$ cat src/rtl/image_writer_if.sv
// Pixel-stream and image-memory write bus for image_writer.
// master: pixel source / memory observer side.
// slave : the writer itself.
interface image_writer_if #(
  parameter int DATA_WIDTH   = 16,
  parameter int IMAGE_WIDTH  = 8,
  parameter int IMAGE_HEIGHT = 8
);
  localparam int PIXELS = IMAGE_WIDTH * IMAGE_HEIGHT;
  // A 1x1 frame still needs a one-bit address bus.
  localparam int ADDR_W = (PIXELS > 1) ? $clog2(PIXELS) : 1;

  logic                  in_valid;
  logic [DATA_WIDTH-1:0] in_data;
  logic                  in_ready;
  logic                  mem_we;
  logic [ADDR_W-1:0]     mem_addr;
  logic [DATA_WIDTH-1:0] mem_wdata;

  modport master (
    output in_valid,
    output in_data,
    input  in_ready,
    input  mem_we,
    input  mem_addr,
    input  mem_wdata
  );

  modport slave (
    input  in_valid,
    input  in_data,
    output in_ready,
    output mem_we,
    output mem_addr,
    output mem_wdata
  );
endinterface

$ cat src/rtl/image_writer.sv
// image_writer: accepts one frame of row-major pixels on a valid/ready
// stream and writes pixel k to image memory address k, one cycle after
// acceptance. Pulses row_done on the last pixel of each row and done on
// the final write of the frame.
// Optional feature: define IMAGE_WRITER_CHECKSUM_EN to enable the
// modulo-2^DATA_WIDTH frame checksum; otherwise checksum is tied to 0.
module image_writer #(
  parameter int DATA_WIDTH   = 16,
  parameter int IMAGE_WIDTH  = 8,
  parameter int IMAGE_HEIGHT = 8
) (
  input  logic                  clk,
  input  logic                  reset,
  input  logic                  start,
  input  logic                  abort,
  image_writer_if.slave         bus,
  output logic                  busy,
  output logic                  row_done,
  output logic                  done,
  output logic [DATA_WIDTH-1:0] checksum
);

  localparam int PIXELS = IMAGE_WIDTH * IMAGE_HEIGHT;
  localparam int ADDR_W = (PIXELS > 1) ? $clog2(PIXELS) : 1;
  localparam int COL_W  = (IMAGE_WIDTH > 1) ? $clog2(IMAGE_WIDTH) : 1;

  localparam logic [ADDR_W-1:0] LAST_ADDR = ADDR_W'(PIXELS - 1);
  localparam logic [COL_W-1:0]  LAST_COL  = COL_W'(IMAGE_WIDTH - 1);

  typedef enum logic [1:0] {
    S_IDLE = 2'd0,
    S_LOAD = 2'd1,
    S_DONE = 2'd2
  } state_t;

  state_t                state_q, state_d;
  logic [ADDR_W-1:0]     addr_q, addr_d;
  logic [COL_W-1:0]      col_q, col_d;
  logic                  we_q, we_d;
  logic [ADDR_W-1:0]     waddr_q, waddr_d;
  logic [DATA_WIDTH-1:0] wdata_q, wdata_d;
  logic                  row_done_q, row_done_d;

  logic ready;
  logic accept;
  logic frame_start;

  // Handshake: ready only while loading and not being cancelled.
  assign ready       = (state_q == S_LOAD) && !abort;
  assign accept      = ready && bus.in_valid;
  // abort wins over start when both arrive in IDLE.
  assign frame_start = (state_q == S_IDLE) && start && !abort;

  assign bus.in_ready  = ready;
  assign bus.mem_we    = we_q;
  assign bus.mem_addr  = waddr_q;
  assign bus.mem_wdata = wdata_q;
  assign busy          = (state_q == S_LOAD);
  // The final write lands in the DONE cycle, so done coincides with it.
  assign done          = (state_q == S_DONE);
  assign row_done      = row_done_q;

  // Next-state, counter and write-port logic.
  always_comb begin
    state_d    = state_q;
    addr_d     = addr_q;
    col_d      = col_q;
    we_d       = 1'b0;
    waddr_d    = waddr_q;
    wdata_d    = wdata_q;
    row_done_d = 1'b0;

    unique case (state_q)
      S_IDLE: begin
        if (frame_start) begin
          state_d = S_LOAD;
          addr_d  = '0;
          col_d   = '0;
        end
      end

      S_LOAD: begin
        if (abort) begin
          // Partial frame is dropped; a write registered last cycle still
          // goes out because we_q is not touched here.
          state_d = S_IDLE;
          addr_d  = '0;
          col_d   = '0;
        end else if (accept) begin
          we_d       = 1'b1;
          waddr_d    = addr_q;
          wdata_d    = bus.in_data;
          row_done_d = (col_q == LAST_COL);
          addr_d     = (addr_q == LAST_ADDR) ? '0 : addr_q + 1'b1;
          col_d      = (col_q == LAST_COL) ? '0 : col_q + 1'b1;
          if (addr_q == LAST_ADDR) begin
            state_d = S_DONE;
          end
        end
      end

      S_DONE: begin
        state_d = S_IDLE;
      end

      default: begin
        state_d = S_IDLE;
        addr_d  = '0;
        col_d   = '0;
      end
    endcase
  end

  // State, counters and registered memory write port.
  always_ff @(posedge clk or negedge reset) begin
    if (!reset) begin
      state_q    <= S_IDLE;
      addr_q     <= '0;
      col_q      <= '0;
      we_q       <= 1'b0;
      waddr_q    <= '0;
      wdata_q    <= '0;
      row_done_q <= 1'b0;
    end else begin
      state_q    <= state_d;
      addr_q     <= addr_d;
      col_q      <= col_d;
      we_q       <= we_d;
      waddr_q    <= waddr_d;
      wdata_q    <= wdata_d;
      row_done_q <= row_done_d;
    end
  end

`ifdef IMAGE_WRITER_CHECKSUM_EN
  logic [DATA_WIDTH-1:0] sum_q, sum_d;

  // Running sum of accepted pixels; cleared at frame start, held otherwise
  // so the value stays readable from done until the next start.
  always_comb begin
    sum_d = sum_q;
    if (frame_start) begin
      sum_d = '0;
    end else if (accept) begin
      sum_d = sum_q + bus.in_data;
    end
  end

  // Checksum accumulator register.
  always_ff @(posedge clk or negedge reset) begin
    if (!reset) begin
      sum_q <= '0;
    end else begin
      sum_q <= sum_d;
    end
  end

  assign checksum = sum_q;
`else
  assign checksum = '0;
`endif

endmodule

$ cat src/flat_wrapper.sv
// flat-port wrapper written by rule: the top's interface ports become plain ports
module image_writer_flat 
#(
  parameter int DATA_WIDTH   = 16,
  parameter int IMAGE_WIDTH  = 8,
  parameter int IMAGE_HEIGHT = 8
)
  (clk, reset, start, abort, busy, row_done, done, checksum, bus_in_valid, bus_in_data, bus_in_ready, bus_mem_we, bus_mem_addr, bus_mem_wdata);
  image_writer_if #(.DATA_WIDTH(DATA_WIDTH), .IMAGE_WIDTH(IMAGE_WIDTH), .IMAGE_HEIGHT(IMAGE_HEIGHT)) bus_i ();
  input  logic clk;
  input  logic reset;
  input  logic start;
  input  logic abort;
  output logic busy;
  output logic row_done;
  output logic done;
  output logic [DATA_WIDTH-1:0] checksum;
  input wire logic [$bits(bus_i.in_valid)-1:0] bus_in_valid;
  input wire logic [$bits(bus_i.in_data)-1:0] bus_in_data;
  output wire logic [$bits(bus_i.in_ready)-1:0] bus_in_ready;
  output wire logic [$bits(bus_i.mem_we)-1:0] bus_mem_we;
  output wire logic [$bits(bus_i.mem_addr)-1:0] bus_mem_addr;
  output wire logic [$bits(bus_i.mem_wdata)-1:0] bus_mem_wdata;
  assign bus_i.in_valid = bus_in_valid;
  assign bus_i.in_data = bus_in_data;
  assign bus_in_ready = bus_i.in_ready;
  assign bus_mem_we = bus_i.mem_we;
  assign bus_mem_addr = bus_i.mem_addr;
  assign bus_mem_wdata = bus_i.mem_wdata;
  image_writer #(.DATA_WIDTH(DATA_WIDTH), .IMAGE_WIDTH(IMAGE_WIDTH), .IMAGE_HEIGHT(IMAGE_HEIGHT)) u_core (.clk(clk), .reset(reset), .start(start), .abort(abort), .bus(bus_i), .busy(busy), .row_done(row_done), .done(done), .checksum(checksum));
endmodule
$ cat config.mk
export PLATFORM = ihp-sg13g2
export DESIGN_NAME = image_writer_flat
export DESIGN_NICKNAME = d
export VERILOG_FILES = /design/src/rtl/image_writer_if.sv /design/src/rtl/image_writer.sv /design/src/flat_wrapper.sv
export SDC_FILE = /design/constraint.sdc
export NUM_CORES = 1
export LEC_CHECK = 0
export BUFFER_PORTS_ARGS = -buffer_cell sg13g2_buf_4
export CAP_MARGIN = 20
export CORE_MARGIN = 25
export CORE_UTILIZATION = 49
export CTS_CLUSTER_SIZE = 6
export DETAILED_ROUTE_END_ITERATION = 12
export PLACE_DENSITY = 0.8
export SYNTH_ARGS = -nofsm -noshare
export SYNTH_HDL_FRONTEND = slang
export SYNTH_SLANG_ARGS = --single-unit
$ cat constraint.sdc
create_clock -name clk -period 1.5 [get_ports clk]
set_clock_uncertainty 0.2 [all_clocks]
set_input_delay 0.3 -clock clk [delete_from_list [all_inputs] [get_ports clk]]
set_output_delay 0.3 -clock clk [all_outputs]
set_load 0.005 [all_outputs]
Yosys cells after proc, flatten, opt, wreduce, memory -nomap -nowiden

Cells that the tools add are included.

Register bits: 35
Input port bits: 21
Output and inout port bits: 43

Add/subtract/negate cells: 2
Equality and inequality tests: 7
Multiplexer cells: 21
Bitwise operators: 2
Reductions and logical operators: 9

Operators with widths:

| cell                                                                   | count |
|---|---|
| 6-bit 2-to-1 mux                                                       | 4 |
| 6-bit one-hot mux with 3 select lines                                  | 1 |
| 3-bit 2-to-1 mux                                                       | 4 |
| 3-bit one-hot mux with 3 select lines                                  | 1 |
| 3-bit AND reduction                                                    | 3 |
| 2-bit 2-to-1 mux                                                       | 4 |
| 6-bit by 1-bit adder with 6-bit output (second input constant)         | 1 |
| 6-bit equality test (second input constant)                            | 1 |
| 1-bit 2-to-1 mux                                                       | 6 |
| 3-bit by 2-bit != test with 1-bit output (second input constant)       | 2 |
| 1-bit logical AND                                                      | 4 |
| 2-bit one-hot mux with 2 select lines                                  | 1 |
| 3-bit by 1-bit adder with 3-bit output (second input constant)         | 1 |
| 3-bit equality test (second input constant)                            | 1 |
| 2-bit by 1-bit equality test with 1-bit output (second input constant) | 1 |
| 2-bit equality test (second input constant)                            | 1 |
| 2-bit logical NOT                                                      | 1 |
| 2-bit by 1-bit != test with 1-bit output (second input constant)       | 1 |
| 1-bit NOT                                                              | 2 |
| 1-bit logical NOT                                                      | 1 |

Logic depth before layout (Yosys ltp)

Gate-level depths: netlist (run 1).

Word-level depth: 6
Mapped depth: 6

Worst setup path after synthesis (run 1)

Ideal clock, no wire load.

Path kind: input to register
Start point: input abort
End point: register u_core.wdata_q[10] (netlist: u_core.bus.mem_wdata[10])
Setup time: 122 ps
Arrival: 862 ps
Required time: 1,178 ps
Slack: 316 ps
Stages on the path: 5
Path buffers: 1
Cells stage by stage: nor2_2 > nand3_1 > inv_2 > buf_8 > mux2_1

Cells in the longest elaborated chain, start to end: 4

RTL lines:

| element                                | RTL line            | text |
|---|---|---|
| from (decl)                            | flat_wrapper.sv:13  | `input logic abort;` |
| 1-bit logical NOT                      | image_writer.sv:49  | `assign ready = (state_q == S_LOAD) && !abort;` |
| 1-bit logical AND                      | image_writer.sv:49  |  |
| 1-bit logical AND                      | image_writer.sv:50  | `assign accept = ready && bus.in_valid;` |
| 3-bit AND reduction (no source line) * | -                   |  |
| to (signal assigned)                   | image_writer.sv:130 | `wdata_q <= wdata_d;` |
| to (decl)                              | image_writer.sv:41  | `logic [DATA_WIDTH-1:0] wdata_q, wdata_d;` |

Mark *: on every way between the ends. The rest lies on a longest branch, timed or not.
A chain may end at the register's enable or synchronous reset.

Worst setup path after layout (run 1)

Start point: register u_core.state_q[1]
End point: output bus_in_ready

Cells in the longest elaborated chain, start to end: 2

RTL lines:

| element                                        | RTL line            | text |
|---|---|---|
| from (decl)                                    | image_writer.sv:36  | `state_t state_q, state_d;` |
| from (signal assigned)                         | image_writer.sv:125 | `state_q <= state_d;` |
| 2-bit by 1-bit equality test with 1-bit output | image_writer.sv:49  |  |
| 1-bit logical AND                              | image_writer.sv:49  |  |
| to (decl)                                      | flat_wrapper.sv:20  | `output wire logic [$bits(bus_i.in_ready)-1:0] bus_in_ready;` |

Every way passes these cells.

==> metrics.md, run 1 <==
| Metric | Value |
|---|---|
| Synth Warn # | 1 |
| P_int | 1.821 mW |
| Post-route ant nets | 0 |
| Clk pwr share | 20.2% |
| Final worst path period need | 1.317 ns |
| Nets | between 200 and 250 |
| Pins over their fanout limit | 0 |
| Final setup violating endpoints | 0 |
| Most used DFF post-synth | dfrbpq_1 |
| Syn-to-layout area delta | 32.47% |
| Psw | 0.3457 mW |
| Switching Share | 15.95% |
| Leading area contributor after synthesis | dfrbpq_1 |
| WL Metal3 | 2893 um |
| RSZ-0062 raised after global routing | false |
| Worst EP required | 1.00 ns |
| Leak | 130.8 nW |
| Power Dens Cells | between 500 and 600 nW/um2 |
| Placed Cells | 186 |
| FP Rows | 19 |
| Dpl hpwl | between 4000 and 5000 um |
| Initial Util | 52.26% |
| Crit-path max cell delay | 0.21 ns |
| Worst-path clk slew | approximately 0.04 ns |
| Critical-path maximum fanout | 4 |
| Worst EP arrival | 0.82 ns |
| Setup tns final | 0 ns |
| Pre-CTS WS | 0.1436 ns |
| Finished Core Util | 69.23% |
| Mapped Cells | 131 |
| Die X | 125.7 um |
| Die height | 125.7 um |
| Layout cell share with drive strength beyond 1 | a little under a third |
| Netlist cell types | 23 |
| Max_cap viols | 0 |
| Worst slew pin tran | about 0.23 ns |
| Crit Path Class | reg -> out |
| Max-slew violations | 0 |
| CTS tree | done |
| F_max | ~0.76 GHz |
| Syn Area/Cell | 21.45 um2 |
| Worst min path class | in -> async |
| Number of global-route vias before repair | 1213 |
| Setup crit end kind | output pin |
| Initial drt markers | 43 |
| Drt pass-1 iters | 4 |
| Combinational Power Share | between 10% and 20% |
| Number of tap instances | 0 |
| # hold bufs at CTS | 0 |
| Worst-Skew Late Latency | 0.21 ns |
| Metal4 WL | 23 um |
| Tcrit/Tclk final | 87.82% |
| GRT Overall Usage | between 5 and 6% |
| Crit path buffers/inverters | 2 |
| Die area | 15810 um2 |
| Remaining Overflow, GRT | 0 |
| Routed length on Metal2 | 2677 um |
| Final WL | about 5600 um |
| Gpl congestion | 0.5810 |
| CP top delay family | buffers and inverters |
| Root Buffer | buf_4 |
| Levels on crit path | 4 |
| CTS sink count | 35 |
| Sequential-to-total area share from yosys stat | just over 60% |
| Worst Setup Slack, final | 0.1828 ns |
| Post-route DRC | 0 |
| PostCTS Resize Cnt | 0 |
| CTS Buffer Depth | 2 |
| Placeable Area | 5378 um2 |
| Reg2Reg Setup Slack | 0.18 ns |
| Via-per-instance ratio | 5.424 |
| Final hold slack | about 0.077 ns |
| CTS buffer count | 9 |
| First-pass GRT wire length | 8625 um |
| # H-tree levels | 3 |
| Fin cells | 203 |
| CP cell instances | nor2_2 > nand2_1 > inv_1 > buf_4 |
| Largest net degree at the start of global routing | 9 |
| Cell area after synthesis | 2811 um2 |
| Antenna Cells | 0 |
| Top post-synthesis cells by area | dfrbpq_1 (61%), mux2_1 (15%), buf_1 (4.1%) |
| Post-synth top area share | about three fifths |
| Initial antenna violation count | 0 |
| CP max stage cell | dfrbpq_1 |
| Io pins | 64 |
| Worst R2R Path Depth | 6 |
| Peak VDD IR | 4.490 mV |
| IO buf count | 47 |
| Via count | 1101 |
| Number of synthesized register bits | 35 |
| Outcome | complete, no violations |
| Number of hold violations in the final report | 0 |
| Sequential group share of total power | 66.6% |
| Slew HR | about nine tenths |
| WL per Instance | 27.56 um |
| Setup crit start kind | flip-flop |
==> timing repair <==
| action | 4_1_cts | 5_1_grt |
|---|---|---|
| endpoints found under the hold margin | 0 | 0 |
| setup buffers | 0 | 4 |
| setup endpoints to repair | 0 | 1 |
==> per-stage QoR <==
stage          instance area, um2  power (mW)
3_5_place_dp                 3542       1.744
5_1_grt                      3723       2.261
3_3_place_gp                 3542       1.738
6_report                     3723       2.167
4_1_cts                      3700       2.183
2_1_floorplan                2919       1.548
==> worst reg2reg max path, delay by kind of cell (launching register included) <==
kind	cells	stage delay [ns]
buffers and inverters	3	0.42
DFF	1	0.21
muxes	1	0.17
and+or+nand+nor	2	0.21
==> kinds of logic (layout without fill, tap and decap cells) <==
logic type	count (synthesis)	in the layout	synth area share, %
DFF	35	35	61.01
buffers and inverters	25	82	7.553
xor gates and xnor gates	1	1	0.5165
other	1	16	0.2582
AOI/OAI and AO/OA	17	17	6.391
muxes	23	23	14.85
and+or+nand+nor	29	29	9.425
==> cells in the mapped netlist, types with 2 or more instances <==
library cell,n
a21o_1,7
a21oi_1,5
buf_1,16
buf_8,2
dfrbpq_1,35
inv_1,5
mux2_1,23
nand2_1,6
nand2b_1,3
nand3_1,5
nand4_1,3
nor2b_1,2
nor3_1,5
o21ai_1,5
==> state kept, by name, indices dropped and copies added (netlist names) <==
name	flops
u_core.bus.mem_we	1
u_core.col_q	3
u_core.addr_q	6
u_core.bus.mem_wdata	16
u_core.bus.mem_addr	6
u_core.state_q	2
u_core.row_done	1
==> cell usage in the layout (no fill, tap or decap), types with 5 or more instances in the layout <==
cell type,n
nand2_1,6
tielo,16
nor3_1,5
mux2_1,23
dfrbpq_1,35
nand3_1,5
buf_4,58
inv_1,10
a21o_1,7
buf_1,11
a21oi_1,5
o21ai_1,5
==> power groups by stage <==
| stage | registers, mW | logic [mW] | clock network, mW |
|---|---|---|---|
| floorplan | 1.45 | 0.0983 | 0 |
| global route | 1.45 | 0.316 | 0.492 |
| finish | 1.44 | 0.287 | 0.438 |
| global placement | 1.45 | 0.285 | 0 |
| CTS | 1.44 | 0.290 | 0.449 |
| detailed placement | 1.46 | 0.287 | 0 |
==> final cells by class <==
cell class	count	area [um2]
sequential	35	1715
fill	253	1655
multi-input combinational	70	876.4
timing repair buffer	62	823.7
clock buffer	9	130.6
tie	16	116.1
inverter	6	34.47
clock inverter	5	27.22
==> path summary, 6_finish.rpt <==
check,end,from
worst max-delay path,bus_in_ready,u_core.state_q[1]
worst min-delay path,u_core.addr_q[2],reset
worst max register to register,u_core.bus.mem_addr[3],u_core.state_q[1]
worst min register to register,u_core.bus.mem_addr[5],u_core.bus.mem_addr[5]
max in group asynchronous,u_core.bus.mem_we,reset
min in group clk,u_core.bus.mem_wdata[14],bus_in_data[14]
==> routing by layer <==
layer	GRT usage (%)	up-vias	part of all wire [%]
Metal5	0	-	0
Metal2	11.65	499	48
Metal1	-	593	-
Metal3	9.175	9	52
Metal4	0	0	0.41
Power figures use the tool's default switching activity.
==> run 2: changes to the inputs <==
--- a/config.mk
+++ b/config.mk
@@ -12,6 +12,7 @@
 export CTS_CLUSTER_SIZE = 6
 export DETAILED_ROUTE_END_ITERATION = 12
 export PLACE_DENSITY = 0.8
+export RECOVER_POWER = 50
 export SYNTH_ARGS = -nofsm -noshare
 export SYNTH_HDL_FRONTEND = slang
 export SYNTH_SLANG_ARGS = --single-unit
==> metrics.md, run 2 (same netlist as run 1, synthesis figures left out) <==
| Metric | Value |
|---|---|
| IO buf count | 47 |
| Initial Util | a little over half |
| Final WL | roughly 5600 um |
| Number of hold violations in the final report | 0 |
| Largest net degree at the start of global routing | 9 |
| Antenna Cells | 0 |
| Post-Layout Inst Area | 3709 um2 |
| Die height | 125.7 um |
| CTS buffer count | 9 |
| WL per Instance | roughly 27 um |
| Syn-to-layout area delta | 31.96% |
| Final worst path period need | around 1.3 ns |
| Slew HR | 90.67% |
| Crit-path max cell delay | 0.21 ns |
| GRT Overall Usage | 5.146% |
| CTS tree | done |
| Nets | 221 |
| Remaining Overflow, GRT | 0 |
| Setup crit start kind | flip-flop |
| P_int | 1.809 mW |
| Pins over their fanout limit | 0 |
| Via-per-instance ratio | around 5.4 |
| F_max | 0.7602 GHz |
| RSZ-0062 raised after global routing | false |
| Gpl congestion | 0.5810 |
| CP top delay family | buffers and inverters |
| Crit Path Class | reg -> out |
| Worst min path class | in -> reg |
| Setup crit end kind | output pin |
| Setup tns final | 0 ns |
| PostCTS Resize Cnt | 0 |
| Critical-path maximum fanout | 4 |
| Die area | 15810 um2 |
| Initial drt markers | 32 |
| Initial antenna violation count | 0 |
| Placeable Area | 5378 um2 |
| Placement Cell Area | between 3000 and 4000 um2 |
| First-pass GRT wire length | 8625 um |
| CP cell instances | nor2_2 > nand2_1 > inv_1 > buf_4 |
| Crit path buffers/inverters | 2 |
| Pre-CTS WS | 0.1436 ns |
| Max-slew violations | 0 |
| Post-route ant nets | 0 |
| Clk pwr share | about a fifth |
| Layout cell share with drive strength beyond 1 | 23.65% |
| CTS sink count | 35 |
| Die X | roughly 130 um |
| Via count | 1105 |
| Worst-path clk slew | roughly 0.04 ns |
| Tcrit/Tclk final | 87.70% |
| Power Dens Cells | 580.0 nW/um2 |
| Dpl hpwl | roughly 4600 um |
| Sequential group share of total power | 66.8% |
| Drt pass-1 iters | 4 |
| Worst-Skew Late Latency | 0.21 ns |
| Leak | 129.3 nW |
| Most frequent cells in the layout | buf_4 (44), dfrbpq_1 (35), mux2_1 (23) |
| Psw | 0.3414 mW |
| Switching Share | 15.87% |
| Worst slew pin tran | 0.2340 ns |
| Worst EP arrival | 0.82 ns |
| CP max stage cell | dfrbpq_1 |
| Root Buffer | buf_4 |
| Number of global-route vias before repair | between 1000 and 1500 |
| Max reg flops | 16 |
| Outcome | complete, no violations |
| # H-tree levels | 3 |
| Combinational Power Share | 12.8% |
| CTS Buffer Depth | 2 |
| Worst EP required | 1.00 ns |
| Peak VDD IR | approximately 4.5 mV |
| Worst Setup Slack, final | about 0.18 ns |
| Max_cap viols | 0 |
| Commonest non-fill, non-tap cell in the layout | buf_4 |
| Post-route DRC | 0 |
| Io pins | 64 |
| Final setup violating endpoints | 0 |
| Reg2Reg Setup Slack | 0.18 ns |
| Number of tap instances | 0 |
| FP Rows | 19 |
-- run 2: cell count changes in the layout (fill, tap and decap cells not counted), sizes merged --
cell         change
buf             -12
dlygate4sd2     +12
-- run 2: layout make-up --
class,instances,area [um2]
tie,16,116.1
clock buffer,9,130.6
inverter,6,34.47
timing repair buffer,62,809.2
clock inverter,5,27.22
fill,255,1669
sequential,35,1715
multi-input combinational,70,876.4
-- run 2: timing repair --
item | CTS | global route
endpoints found under the setup margin | 0 | 1
hold endpoints to repair | 0 | 0
hold buffers | 0 | 0
setup buffers | 0 | 4
-- run 2: worst paths after layout --
path | startpoint | endpoint | cells past startpoint
max reg2reg | u_core.state_q[1] | u_core.bus.mem_addr[3] | 6
max | u_core.state_q[1] | bus_in_ready | 4
min reg2reg | u_core.bus.mem_addr[5] | u_core.bus.mem_addr[5] | 2
max in group asynchronous | reset | u_core.bus.mem_we | 3
min | bus_in_data[14] | u_core.bus.mem_wdata[14] | 2
min in group asynchronous | reset | u_core.addr_q[2] | 1
-- run 2: power by group through the flow --
stage / registers, mW / clock network [mW] / logic (mW)
global placement: 1.45 / 0 / 0.285
global route: 1.45 / 0.492 / 0.305
CTS: 1.44 / 0.449 / 0.290
detailed placement: 1.46 / 0 / 0.287
floorplan: 1.45 / 0 / 0.0983
finish: 1.44 / 0.439 / 0.276
-- run 2: stage by stage --
step / util (%) / total power [mW] / std cells / hold slack, ns
after floorplan: - / 1.548 / 146 / 0.07017
after global placement: 65.86 / 1.738 / 186 / 0.09069
after detailed placement: 65.86 / 1.744 / 186 / 0.09896
after CTS: 68.79 / 2.183 / 200 / 0.06561
after global routing: 68.96 / 2.243 / 203 / 0.05308
final: 68.96 / 2.151 / 203 / 0.07692
-- run 2: metal layers --
metal | vias to the layer above | track usage, % | wire length [um]
Metal5 | - | 0 | 0
Metal4 | 0 | 0 | 17
Metal3 | 9 | 9.175 | 2851
Metal2 | 504 | 11.65 | 2694
Metal1 | 592 | - | -
